==> src/rtl/lru_arbiter.sv <==
// rtl/lru_arbiter.sv - least-recently-used arbiter sharing one resource among N requesters
//
// Ports:
//   clk      - system clock; all state updates on posedge
//   rst      - synchronous active-high reset
//   req      - request vector; bit i = requester i wants the resource
//   done     - current owner releases the resource (ignored when idle)
//   grant    - registered one-hot grant, all-zero when idle
//   grant_id - index of current owner, 0 when idle
//   busy     - high while any grant bit is high
//   expired  - one-cycle pulse on the cycle a grant is removed by the hold timeout
//   lru_id   - ID currently at the least-recent end of the recency list

module lru_arbiter #(
  parameter int N        = 4,
  parameter int HOLD_MAX = 8
) (
  input  logic                 clk,
  input  logic                 rst,
  input  logic [N-1:0]         req,
  input  logic                 done,
  output logic [N-1:0]         grant,
  output logic [$clog2(N)-1:0] grant_id,
  output logic                 busy,
  output logic                 expired,
  output logic [$clog2(N)-1:0] lru_id
);

  localparam int IW = $clog2(N);
  // Wide enough to hold HOLD_MAX-1 even when HOLD_MAX is a power of two.
  localparam int HW = $clog2(HOLD_MAX + 1);

  typedef enum logic {
    IDLE  = 1'b0,
    GRANT = 1'b1
  } state_t;

  state_t        state;
  state_t        state_n;
  logic [HW-1:0] hold;
  logic [HW-1:0] hold_n;
  logic [N-1:0]  grant_n;
  logic [IW-1:0] grant_id_n;
  logic          expired_n;

  // order[0] is most recently granted, order[N-1] least recently granted.
  logic [IW-1:0] order   [N];
  logic [IW-1:0] order_n [N];

  logic [IW-1:0] win_id;
  logic [IW-1:0] win_pos;
  logic          rel_done;
  logic          rel_drop;
  logic          rel_timeout;

  // Winner search: scanning from MRU towards LRU, the last requesting entry
  // seen is the least recently granted one.
  always_comb begin
    win_id  = '0;
    win_pos = '0;
    for (int k = 0; k < N; k++) begin
      if (req[order[k]]) begin
        win_id  = order[k];
        win_pos = IW'(k);
      end
    end
  end

  assign rel_done    = done;
  assign rel_drop    = ~req[grant_id];
  assign rel_timeout = (hold == HW'(HOLD_MAX - 1));

  // Next-state and next-output logic.
  always_comb begin
    state_n    = state;
    hold_n     = hold;
    grant_n    = grant;
    grant_id_n = grant_id;
    expired_n  = 1'b0;
    for (int k = 0; k < N; k++) begin
      order_n[k] = order[k];
    end

    case (state)
      IDLE: begin
        if (|req) begin
          state_n    = GRANT;
          grant_n    = N'(1) << win_id;
          grant_id_n = win_id;
          hold_n     = '0;
          // Winner moves to the MRU slot; entries that were more recent than
          // it slide one place towards LRU, older entries stay put.
          for (int k = 0; k < N; k++) begin
            if (k == 0) begin
              order_n[k] = win_id;
            end else if (k <= int'(win_pos)) begin
              order_n[k] = order[k-1];
            end
          end
        end
      end

      GRANT: begin
        if (rel_done || rel_drop || rel_timeout) begin
          state_n    = IDLE;
          grant_n    = '0;
          grant_id_n = '0;
          hold_n     = '0;
          // A voluntary release wins over the timeout.
          expired_n  = rel_timeout & ~rel_done & ~rel_drop;
        end else begin
          hold_n = hold + HW'(1);
        end
      end

      default: begin
        state_n    = IDLE;
        grant_n    = '0;
        grant_id_n = '0;
        hold_n     = '0;
      end
    endcase
  end

  always_ff @(posedge clk) begin
    if (rst) begin
      state    <= IDLE;
      hold     <= '0;
      grant    <= '0;
      grant_id <= '0;
      busy     <= 1'b0;
      expired  <= 1'b0;
      lru_id   <= '0;
      for (int k = 0; k < N; k++) begin
        order[k] <= IW'(N - 1 - k);
      end
    end else begin
      state    <= state_n;
      hold     <= hold_n;
      grant    <= grant_n;
      grant_id <= grant_id_n;
      busy     <= |grant_n;
      expired  <= expired_n;
      lru_id   <= order_n[N-1];
      for (int k = 0; k < N; k++) begin
        order[k] <= order_n[k];
      end
    end
  end

endmodule

==> config.mk <==
export PLATFORM = asap7
export DESIGN_NAME = lru_arbiter
export DESIGN_NICKNAME = d
export VERILOG_FILES = /design/src/rtl/lru_arbiter.sv
export SDC_FILE = /design/constraint.sdc
export NUM_CORES = 1
export LEC_CHECK = 0
export BUFFER_PORTS_ARGS = -buffer_cell BUFx2_ASAP7_75t_R
export CORE_ASPECT_RATIO = 1.25
export CORE_MARGIN = 1.2
export CORE_UTILIZATION = 50
export CORNER = TC
export DETAILED_ROUTE_END_ITERATION = 7
export HOLD_SLACK_MARGIN = 10.0
export PLACE_DENSITY = 0.79
export SLEW_MARGIN = 20
export SYNTH_ARGS = -nofsm -noshare
export SYNTH_HDL_FRONTEND = slang
export SYNTH_SLANG_ARGS = --single-unit
export TNS_END_PERCENT = 1
==> constraint.sdc <==
# times in ps, capacitances in fF
create_clock -name clk -period 365 [get_ports clk]
set_clock_uncertainty 5 [all_clocks]
set_input_delay 18.25 -clock clk [delete_from_list [all_inputs] [get_ports clk]]
set_output_delay 18.25 -clock clk [all_outputs]
set_load 0.5 [all_outputs]
==> flow_metrics.py, run 1 <==
metrics = {
    "outcome": {
        "outcome": "complete, no violations",
    },
    "finish": {
        "layoutNonFillerInstCount": 232,
        "fillers": 226,
        "final_layout_size_suffix_gt1_frac": 0.396,
        "ff_latch_area_um2": 6.12,
        "nNetsFinal": 190,
        "synthToLayoutAreaGrowth_pct": 13.1,
        "multi_input_area_um2": 11.7,
        "diodes": 0,
    },
    "clock_tree": {
        "cts_root_buf": "BUFx2",
        "cts_resized": 0,
        "cts.path.max_buffers": 2,
        "clk_latency_ps": 49,
        "cts_max_level": 1,
        "cts_setup_buffers": 0,
        "cts_hold_buf": 4,
        "cts_sinks": 21,
        "cts_tree": "done",
        "clk_pin_slew_worst_paths_ps": 40,
        "cts_buffers": 3,
    },
    "worst_setup_path": {
        "path_cells": "NAND2x1 > OA211x2 > OR5x1 > AND2x2 > OA211x2 > AOI21x1",
        "crit_path_max_fanout": 8,
        "endpoint_kind": "flop",
        "cp_slowest_cell": "DFFHQNx1",
        "cp_top_family": "simple AND/OR/NAND/NOR gates",
        "cp.arrival_ps": 344,
        "start_kind": "flop",
        "max_stage_delay_ps": 81,
        "crit_type": "flop to flop",
        "required_ps": 398,
        "path_buf_inv": 0,
        "crit_top_cell": "OA211x2",
    },
    "placement": {
        "dp_slack_ps": 57.2,
        "io_buffers": 16,
        "gp_congestion": 0.479,
        "dp.cells": 224,
        "dp_hpwl_um": 274,
    },
    "drt": {
        "num_vias": 1444,
        "via_per_inst": 6.22,
        "drt-initial-drc-count": 39,
        "drt_pass1_iterations": 4,
        "routed_wirelength_um": 357,
        "ant_nets": 0,
        "drc": 0,
        "wire_per_inst_um": 1.54,
    },
    "sta": {
        "fin_setup_tns_ps": 0,
        "tightest_slew_ps": 88.7,
        "rsz0062_at_grt": "no",
        "fmax_mhz": 3220,
        "drv_slew": 0,
        "setup_viol": 0,
        "maxSlewHeadroom": 0.723,
        "fin_ws_ps": 54.5,
        "hold_viol": 0,
        "fin_crit_ps": 310,
        "finalCritPeriodShare": 0.851,
    },
    "die": {
        "coreArea_um2": 37.5,
        "start_util": 0.532,
        "io_pins": 17,
        "die_y_um": 9.47,
        "die_area_um2": 76.3,
        "die_x_um": 8.06,
        "rows": 25,
    },
    "global_route": {
        "first_global_vias": 1447,
        "grt_max_degree": 14,
        "overflow": 0,
        "grtUsageTotal": 0.0591,
        "grt_pass1_wl_um": 597,
    },
    "synthesis": {
        "synth_top_area_cell": "DFFHQNx1",
        "yosys_warnings": 1,
        "netlist_instances": 168,
        "synth.area.top_cells": "DFFHQNx1 31%, AO21x1 8.3%, OA211x2 7.0%",
        "synth-seq-area-share": 0.306,
        "synthesis.area_um2": 20.0,
        "avgSynthCellArea_um2": 0.119,
        "synth-seq-cells": 21,
        "synth_fp_nets": 175,
        "synth.top_cell.area_share": 0.306,
        "synth_cell_types": 27,
    },
    "job": {
        "maxCapViolations": 0,
    },
    "hold_path": {
        "hold_path.class": "input port to flop",
    },
    "pwr": {
        "ir_drop_v": 0.00573,
        "p_leak_uw": 0.0181,
        "p_per_area_nw_per_um2": 10700,
    },
}
[logic make-up (layout without fill, tap and decap cells)]
logic type / count (synthesis) / count (layout) / share of synthesized area
buffers and inverters: 36 / 50 / 0.107
DFF: 21 / 21 / 0.306
AOI/OAI and AO/OA: 58 / 58 / 0.342
and+or+nand+nor: 53 / 53 / 0.244
[where the power goes]
group	leakage, uW	switching, uW	internal, uW
Sequential	0.00469	11.4	82.5
Clock	0.000921	22.9	35.6
Combinational	0.0125	43.8	44.7
Total	0.0181	78.2	163
[placed cells by master (no fill, tap or decap), types with 2 or more instances in the layout]
master / n
OR2x2: 3
OR5x1: 2
INVx1: 23
OA211x2: 12
AO211x2: 5
AOI21x1: 6
OR3x1: 2
AND2x2: 14
NAND2x1: 12
BUFx2: 23
AND3x1: 5
OR4x1: 3
AO21x1: 19
NOR2x1: 9
INVx2: 3
OA21x2: 10
DFFHQNx1: 21
AOI211x1: 2
[state kept, by name (all words and copies together) (netlist names)]
signal	flops
busy	1
expired	1
grant	4
grant_id	2
hold	4
lru_id	2
order	6
state	1
[worst paths after layout]
| path | startpoint | endpoint | slack, ps | cells after the start |
|---|---|---|---|---|
| max | grant_id[1]$_SDFFE_PP0P_ | busy$_SDFF_PP0_ | 55 | 6 |
| min | rst | order[0][3]$_SDFFE_PP1P_ | 15 | 4 |
| max reg2reg | grant_id[1]$_SDFFE_PP0P_ | busy$_SDFF_PP0_ | 55 | 6 |
| min reg2reg | hold[3]$_SDFFE_PP0P_ | hold[3]$_SDFFE_PP0P_ | 48 | 1 |
[tightest hold or removal path, cell delays in order]
cell	delay, ps
BUFx2	15
BUFx2	17
BUFx2	20
AO21x1	19
[synth_stat cells]
master / instances
BUFx6f: 3
BUFx2: 6
INVx1: 23
OR5x1: 2
OR3x1: 2
NOR2x1: 9
NOR3x1: 1
NAND2x1: 12
AOI211x1: 2
BUFx3: 1
AOI22x1: 1
AND4x1: 1
AND3x1: 5
AO21x1: 19
AOI21x1: 6
AO22x1: 1
AO221x1: 1
INVx2: 3
NOR2x2: 1
OA211x2: 12
OR4x1: 3
OR2x2: 3
DFFHQNx1: 21
AND2x2: 14
AO32x1: 1
AO211x2: 5
OA21x2: 10
[per-stage QoR]
stage               area [um^2]  power [uW]  hold WS [ps]   util
finish                     22.6         241          14.6  0.602
global route               22.6         249          11.7  0.602
CTS                        22.6         242          13.7  0.602
detailed placement         21.7         184          46.5  0.577
global placement           21.7         183          46.0  0.577
floorplan                  20.0         173          40.6      -
[routing by layer]
metal | routed length (um) | GRT usage | share of wire
M2 | 133 | 0.116 | 0.37
M3 | 190 | 0.135 | 0.53
M4 | 21 | 0.0127 | 0.059
M5 | 11 | 0.0182 | 0.031
M6 | 0 | 0 | 0
M7 | 0 | 0 | 0
[layout make-up]
class	count	area share
well taps	50	0.0645
flip-flops and latches	21	0.271
inverters	26	0.0523
repair buffers	20	0.0645
multi-input cells	111	0.519
clock buffers	4	0.0290
(Power assumes the default switching activity.)
==> inputs of run 2 (changes only) <==
--- a/config.mk
+++ b/config.mk
@@ -13,4 +13,5 @@
 export DETAILED_ROUTE_END_ITERATION = 7
 export HOLD_SLACK_MARGIN = 10.0
+export MAX_ROUTING_LAYER = M5
 export PLACE_DENSITY = 0.79
 export SLEW_MARGIN = 20
==> constraint.sdc (replaced) <==
# times in ps, capacitances in fF
create_clock -name clk -period 365 [get_ports clk]
set_clock_uncertainty 5 [all_clocks]
set_input_delay 54.75 -clock clk [delete_from_list [all_inputs] [get_ports clk]]
set_output_delay 54.75 -clock clk [all_outputs]
set_load 0.5 [all_outputs]
==> flow_metrics.py, run 2 (synthesis results as in run 1) <==
metrics = {
    "global_route": {
        "grt_pass1_wl_um": 585,
        "first_global_vias": 1380,
        "overflow": 0,
        "grtUsageTotal": 0.0748,
        "grt_max_degree": 14,
    },
    "drt": {
        "wire_per_inst_um": 1.57,
        "drc": 0,
        "ant_nets": 0,
        "drt-initial-drc-count": 38,
        "num_vias": 1434,
        "via_per_inst": 6.29,
        "drt_pass1_iterations": 3,
        "routed_wirelength_um": 359,
    },
    "placement": {
        "gp_congestion": 0.561,
        "dp_hpwl_um": 279,
        "io_buffers": 16,
    },
    "outcome": {
        "outcome": "complete, no violations",
    },
    "finish": {
        "nNetsFinal": 186,
        "diodes": 0,
        "mostFrequentLayoutCells": "23 x INVx1, 21 x DFFHQNx1, 19 x AO21x1, 19 x BUFx2, 14 x AND2x2",
        "final_layout_size_suffix_gt1_frac": 0.382,
        "synthToLayoutAreaGrowth_pct": 11.6,
        "final_common_cell": "INVx1",
        "regMostFlops": "order",
        "largest_reg_flops": 6,
        "reg_top3": "order: 6 flops, grant: 4 flops, hold: 4 flops",
        "fin_util": 0.594,
    },
    "clock_tree": {
        "cts_hold_buf": 0,
        "clk_latency_ps": 49,
        "cts_setup_buffers": 0,
        "cts_sinks": 21,
        "cts_buffers": 3,
        "cts_root_buf": "BUFx2",
        "cts_max_level": 1,
        "clk_pin_slew_worst_paths_ps": 41,
        "cts_tree": "done",
        "cts.path.max_buffers": 2,
        "cts_resized": 0,
    },
    "job": {
        "maxCapViolations": 0,
    },
    "worst_setup_path": {
        "cp.arrival_ps": 347,
        "reg2regPathDepth": 6,
        "crit_path_max_fanout": 8,
        "r2r_end": "busy$_SDFF_PP0_",
        "rrSetupSlack_ps": 51,
        "crit_type": "flop to flop",
        "endpoint_kind": "flop",
        "r2r_start": "grant_id[1]$_SDFFE_PP0P_",
        "start_kind": "flop",
        "required_ps": 398,
    },
    "die": {
        "start_util": 0.532,
        "die_y_um": 9.47,
        "rows": 25,
        "die_area_um2": 76.3,
        "coreArea_um2": 37.5,
        "die_x_um": 8.06,
        "io_pins": 17,
    },
    "sta": {
        "fmax_mhz": 3190,
        "maxSlewHeadroom": 0.712,
        "setup_viol": 0,
        "drv_slew": 0,
        "hold_viol": 0,
        "fin_setup_tns_ps": 0,
        "tightest_slew_ps": 92.0,
        "finalCritPeriodShare": 0.859,
        "rsz0062_at_grt": "no",
        "fin_crit_ps": 314,
    },
    "hold_path": {
        "hp-start": "rst",
        "hold_path.class": "input port to flop",
        "worstHoldEndpoint": "grant_id[0]$_SDFFE_PP0P_",
        "min_delay_path_depth": 2,
    },
    "pwr": {
        "clkPwrFrac": 0.244,
        "p_sw_uw": 78.2,
        "p_leak_uw": 0.0179,
        "internal-power_uw": 162,
        "p_per_area_nw_per_um2": 10800,
        "seq_power_share": 0.391,
        "netSwitchingFraction": 0.325,
        "ir_drop_v": 0.00593,
        "combPwrFrac": 0.365,
    },
}
## run 2: changes by cell type in the layout (fill, tap and decap cells not counted)
cell	change
BUFx2	-4
## run 2: worst max-delay path by stage
stage,slack [ps],startpoint,to,depth (start not counted)
detailed placement,45,req[3],busy$_SDFF_PP0_,7
finish,51,grant_id[1]$_SDFFE_PP0P_,busy$_SDFF_PP0_,6
floorplan,74,grant_id[1]$_SDFFE_PP0P_,hold[2]$_SDFFE_PP0P_,7
global route,46,grant_id[1]$_SDFFE_PP0P_,busy$_SDFF_PP0_,6
CTS,54,grant_id[1]$_SDFFE_PP0P_,busy$_SDFF_PP0_,6
global placement,49,req[1],busy$_SDFF_PP0_,7
## run 2: power by group through the flow
stage | Combinational, uW | Sequential [uW] | Clock (uW)
2_1_floorplan | 79.6 | 93.6 | 0
3_3_place_gp | 86.2 | 97.0 | 0
3_5_place_dp | 87.4 | 97.0 | 0
4_1_cts | 87.9 | 93.9 | 59.2
5_1_grt | 92.6 | 94.7 | 60.7
6_report | 87.7 | 94.0 | 58.8
## run 2: metal layers
metal / global-route usage / wire (um) / part of all wire
M6: - / 0 / 0
M5: 0.0149 / 10 / 0.028
M3: 0.135 / 195 / 0.54
M2: 0.113 / 129 / 0.36
M7: - / 0 / 0
M4: 0.0116 / 24 / 0.067
## run 2: worst max-delay path, stage by stage, from the launching register on
cell and delay [ps]:
DFFHQNx1 83, NAND2x1 14, OA211x2 37, OR5x1 73, AND2x2 41, OA211x2 36, AOI21x1 12
## run 2: layout make-up
cell class                      instances  area, um^2
Clock buffer                            4       0.656
Fill cell                             205        15.2
Inverter                               26        1.18
Multi-Input combinational cell        111        11.7
Sequential cell                        21        6.12
Tap cell                               50        1.46
Timing Repair Buffer                   16        1.17
## run 2: stage by stage
stage	hold slack, ps	setup slack [ps]	cells	instance area (um^2)	power [uW]
2_1_floorplan	47.1	74.4	168	20.0	173
3_3_place_gp	48.6	49.1	224	21.7	183
3_5_place_dp	51.9	44.6	224	21.7	184
4_1_cts	21.7	54.1	228	22.3	241
5_1_grt	22.1	45.8	228	22.3	248
6_report	21.3	51.4	228	22.3	240
==> inputs of run 3 (changes only) <==
Settings changed: BUFFER_PORTS_ARGS -buffer_cell BUFx2_ASAP7_75t_R to -buffer_cell BUFx4_ASAP7_75t_R, SLEW_MARGIN 20 to unset.
==> flow_metrics.py, run 3 (synthesis results as in run 1) <==
metrics = {
    "clock_tree": {
        "clk_pin_slew_worst_paths_ps": 42,
        "cts_hold_buf": 0,
        "cts_tree": "done",
        "cts.path.max_buffers": 2,
        "clk_latency_ps": 50,
        "cts_resized": 0,
        "cts_buffers": 3,
        "cts_sinks": 21,
        "cts_setup_buffers": 0,
        "cts_max_level": 1,
        "cts_root_buf": "BUFx2",
    },
    "worst_setup_path": {
        "start_kind": "flop",
        "crit_type": "flop to flop",
        "r2r_start": "grant_id[1]$_SDFFE_PP0P_",
        "rrSetupSlack_ps": 54,
        "required_ps": 400,
        "max_stage_delay_ps": 82,
        "path_cells": "NAND2x1 > OA211x2 > OR5x1 > AND2x2 > OA211x2 > AOI21x1",
        "path_buf_inv": 0,
        "cp_top_family": "simple AND/OR/NAND/NOR gates",
        "crit_top_cell": "OA211x2",
        "reg2regPathDepth": 6,
        "crit_path_max_fanout": 8,
        "cp.arrival_ps": 346,
        "cp_slowest_cell": "DFFHQNx1",
        "r2r_end": "busy$_SDFF_PP0_",
        "endpoint_kind": "flop",
    },
    "die": {
        "coreArea_um2": 37.5,
        "rows": 25,
        "die_area_um2": 76.3,
        "start_util": 0.532,
        "io_pins": 17,
        "die_x_um": 8.06,
        "die_y_um": 9.47,
    },
    "finish": {
        "diodes": 0,
        "fin_area_um2": 22.8,
        "reg_top3": "order: 6 flops, grant: 4 flops, hold: 4 flops",
        "final_layout_size_suffix_gt1_frac": 0.382,
        "nNetsFinal": 186,
        "synthToLayoutAreaGrowth_pct": 13.9,
        "largest_reg_flops": 6,
        "final_common_cell": "INVx1",
        "mostFrequentLayoutCells": "23 x INVx1, 21 x DFFHQNx1, 19 x AO21x1",
        "regMostFlops": "order",
    },
    "drt": {
        "drt_pass1_iterations": 3,
        "drc": 0,
        "wire_per_inst_um": 1.52,
        "num_vias": 1423,
        "drt-initial-drc-count": 38,
        "via_per_inst": 6.24,
        "routed_wirelength_um": 347,
        "ant_nets": 0,
    },
    "placement": {
        "dp_hpwl_um": 284,
        "gp_congestion": 0.515,
        "io_buffers": 16,
        "dpl-instance-area_um2": 22.1,
    },
    "sta": {
        "tightest_slew_ps": 92.4,
        "hold_viol": 0,
        "finalCritPeriodShare": 0.853,
        "maxSlewHeadroom": 0.711,
        "rsz0062_at_grt": "no",
        "setup_viol": 0,
        "drv_slew": 0,
        "fin_setup_tns_ps": 0,
        "fin_crit_ps": 311,
        "fmax_mhz": 3210,
    },
    "pwr": {
        "ir_drop_v": 0.00559,
        "total_power_uw": 244,
        "p_per_area_nw_per_um2": 10700,
        "p_leak_uw": 0.0189,
    },
    "global_route": {
        "overflow": 0,
        "grtUsagem4": 0.00949,
        "grt_max_degree": 14,
        "grtUsageTotal": 0.0751,
        "grtUsagem2": 0.121,
        "grt.busiest_layer": "M3",
        "grt_pass1_wl_um": 588,
        "grt_use_m3": 0.129,
        "first_global_vias": 1384,
    },
    "hold_path": {
        "hp-start": "rst",
        "hold_path.class": "input port to flop",
        "worstHoldEndpoint": "hold[2]$_SDFFE_PP0P_",
        "min_delay_path_depth": 2,
    },
    "outcome": {
        "outcome": "complete, no violations",
    },
    "job": {
        "maxCapViolations": 0,
    },
}
## run 3: worst reg2reg max path: cells and delay by family (launching register included)
kind             cells  stage delay [ps]
flip-flops           1               82
AND/OR/NAND/NOR      3              130
AO/OA/AOI/OAI        3               85
## run 3: through the flow
step,std cells,setup WS (ps),util,hold WS [ps]
after floorplan,168,74.4,-,47.1
after global placement,224,50.6,0.589,48.2
after detailed placement,224,46.8,0.589,50.5
after CTS,228,54.0,0.607,18.3
after global routing,228,44.8,0.607,16.1
final,228,53.6,0.607,17.8
## run 3: per-layer routing
metal | wire [um] | share of wire
M7 | 0 | 0
M6 | 0 | 0
M5 | 9 | 0.026
M4 | 17 | 0.049
M3 | 182 | 0.52
M2 | 137 | 0.39
## run 3: cell type report
cell class | instances | area, um^2
Fill cell | 194 | 14.8
Inverter | 26 | 1.18
Timing Repair Buffer | 16 | 1.63
Multi-Input combinational cell | 111 | 11.7
Sequential cell | 21 | 6.12
Clock buffer | 4 | 0.656
Tap cell | 50 | 1.46
## run 3: where the power goes
part	internal, uW	switching [uW]
Sequential	82.4	11.5
Clock	35.6	23.4
Combinational	47.8	43.2
## run 3: worst max path at each step
stage                                  start              endpoint  depth (start not counted)
floorplan           grant_id[1]$_SDFFE_PP0P_  hold[2]$_SDFFE_PP0P_                          7
global placement                      req[1]       busy$_SDFF_PP0_                          7
detailed placement                    req[1]       busy$_SDFF_PP0_                          7
CTS                 grant_id[1]$_SDFFE_PP0P_       busy$_SDFF_PP0_                          6
global route        grant_id[1]$_SDFFE_PP0P_       busy$_SDFF_PP0_                          6
finish              grant_id[1]$_SDFFE_PP0P_       busy$_SDFF_PP0_                          6
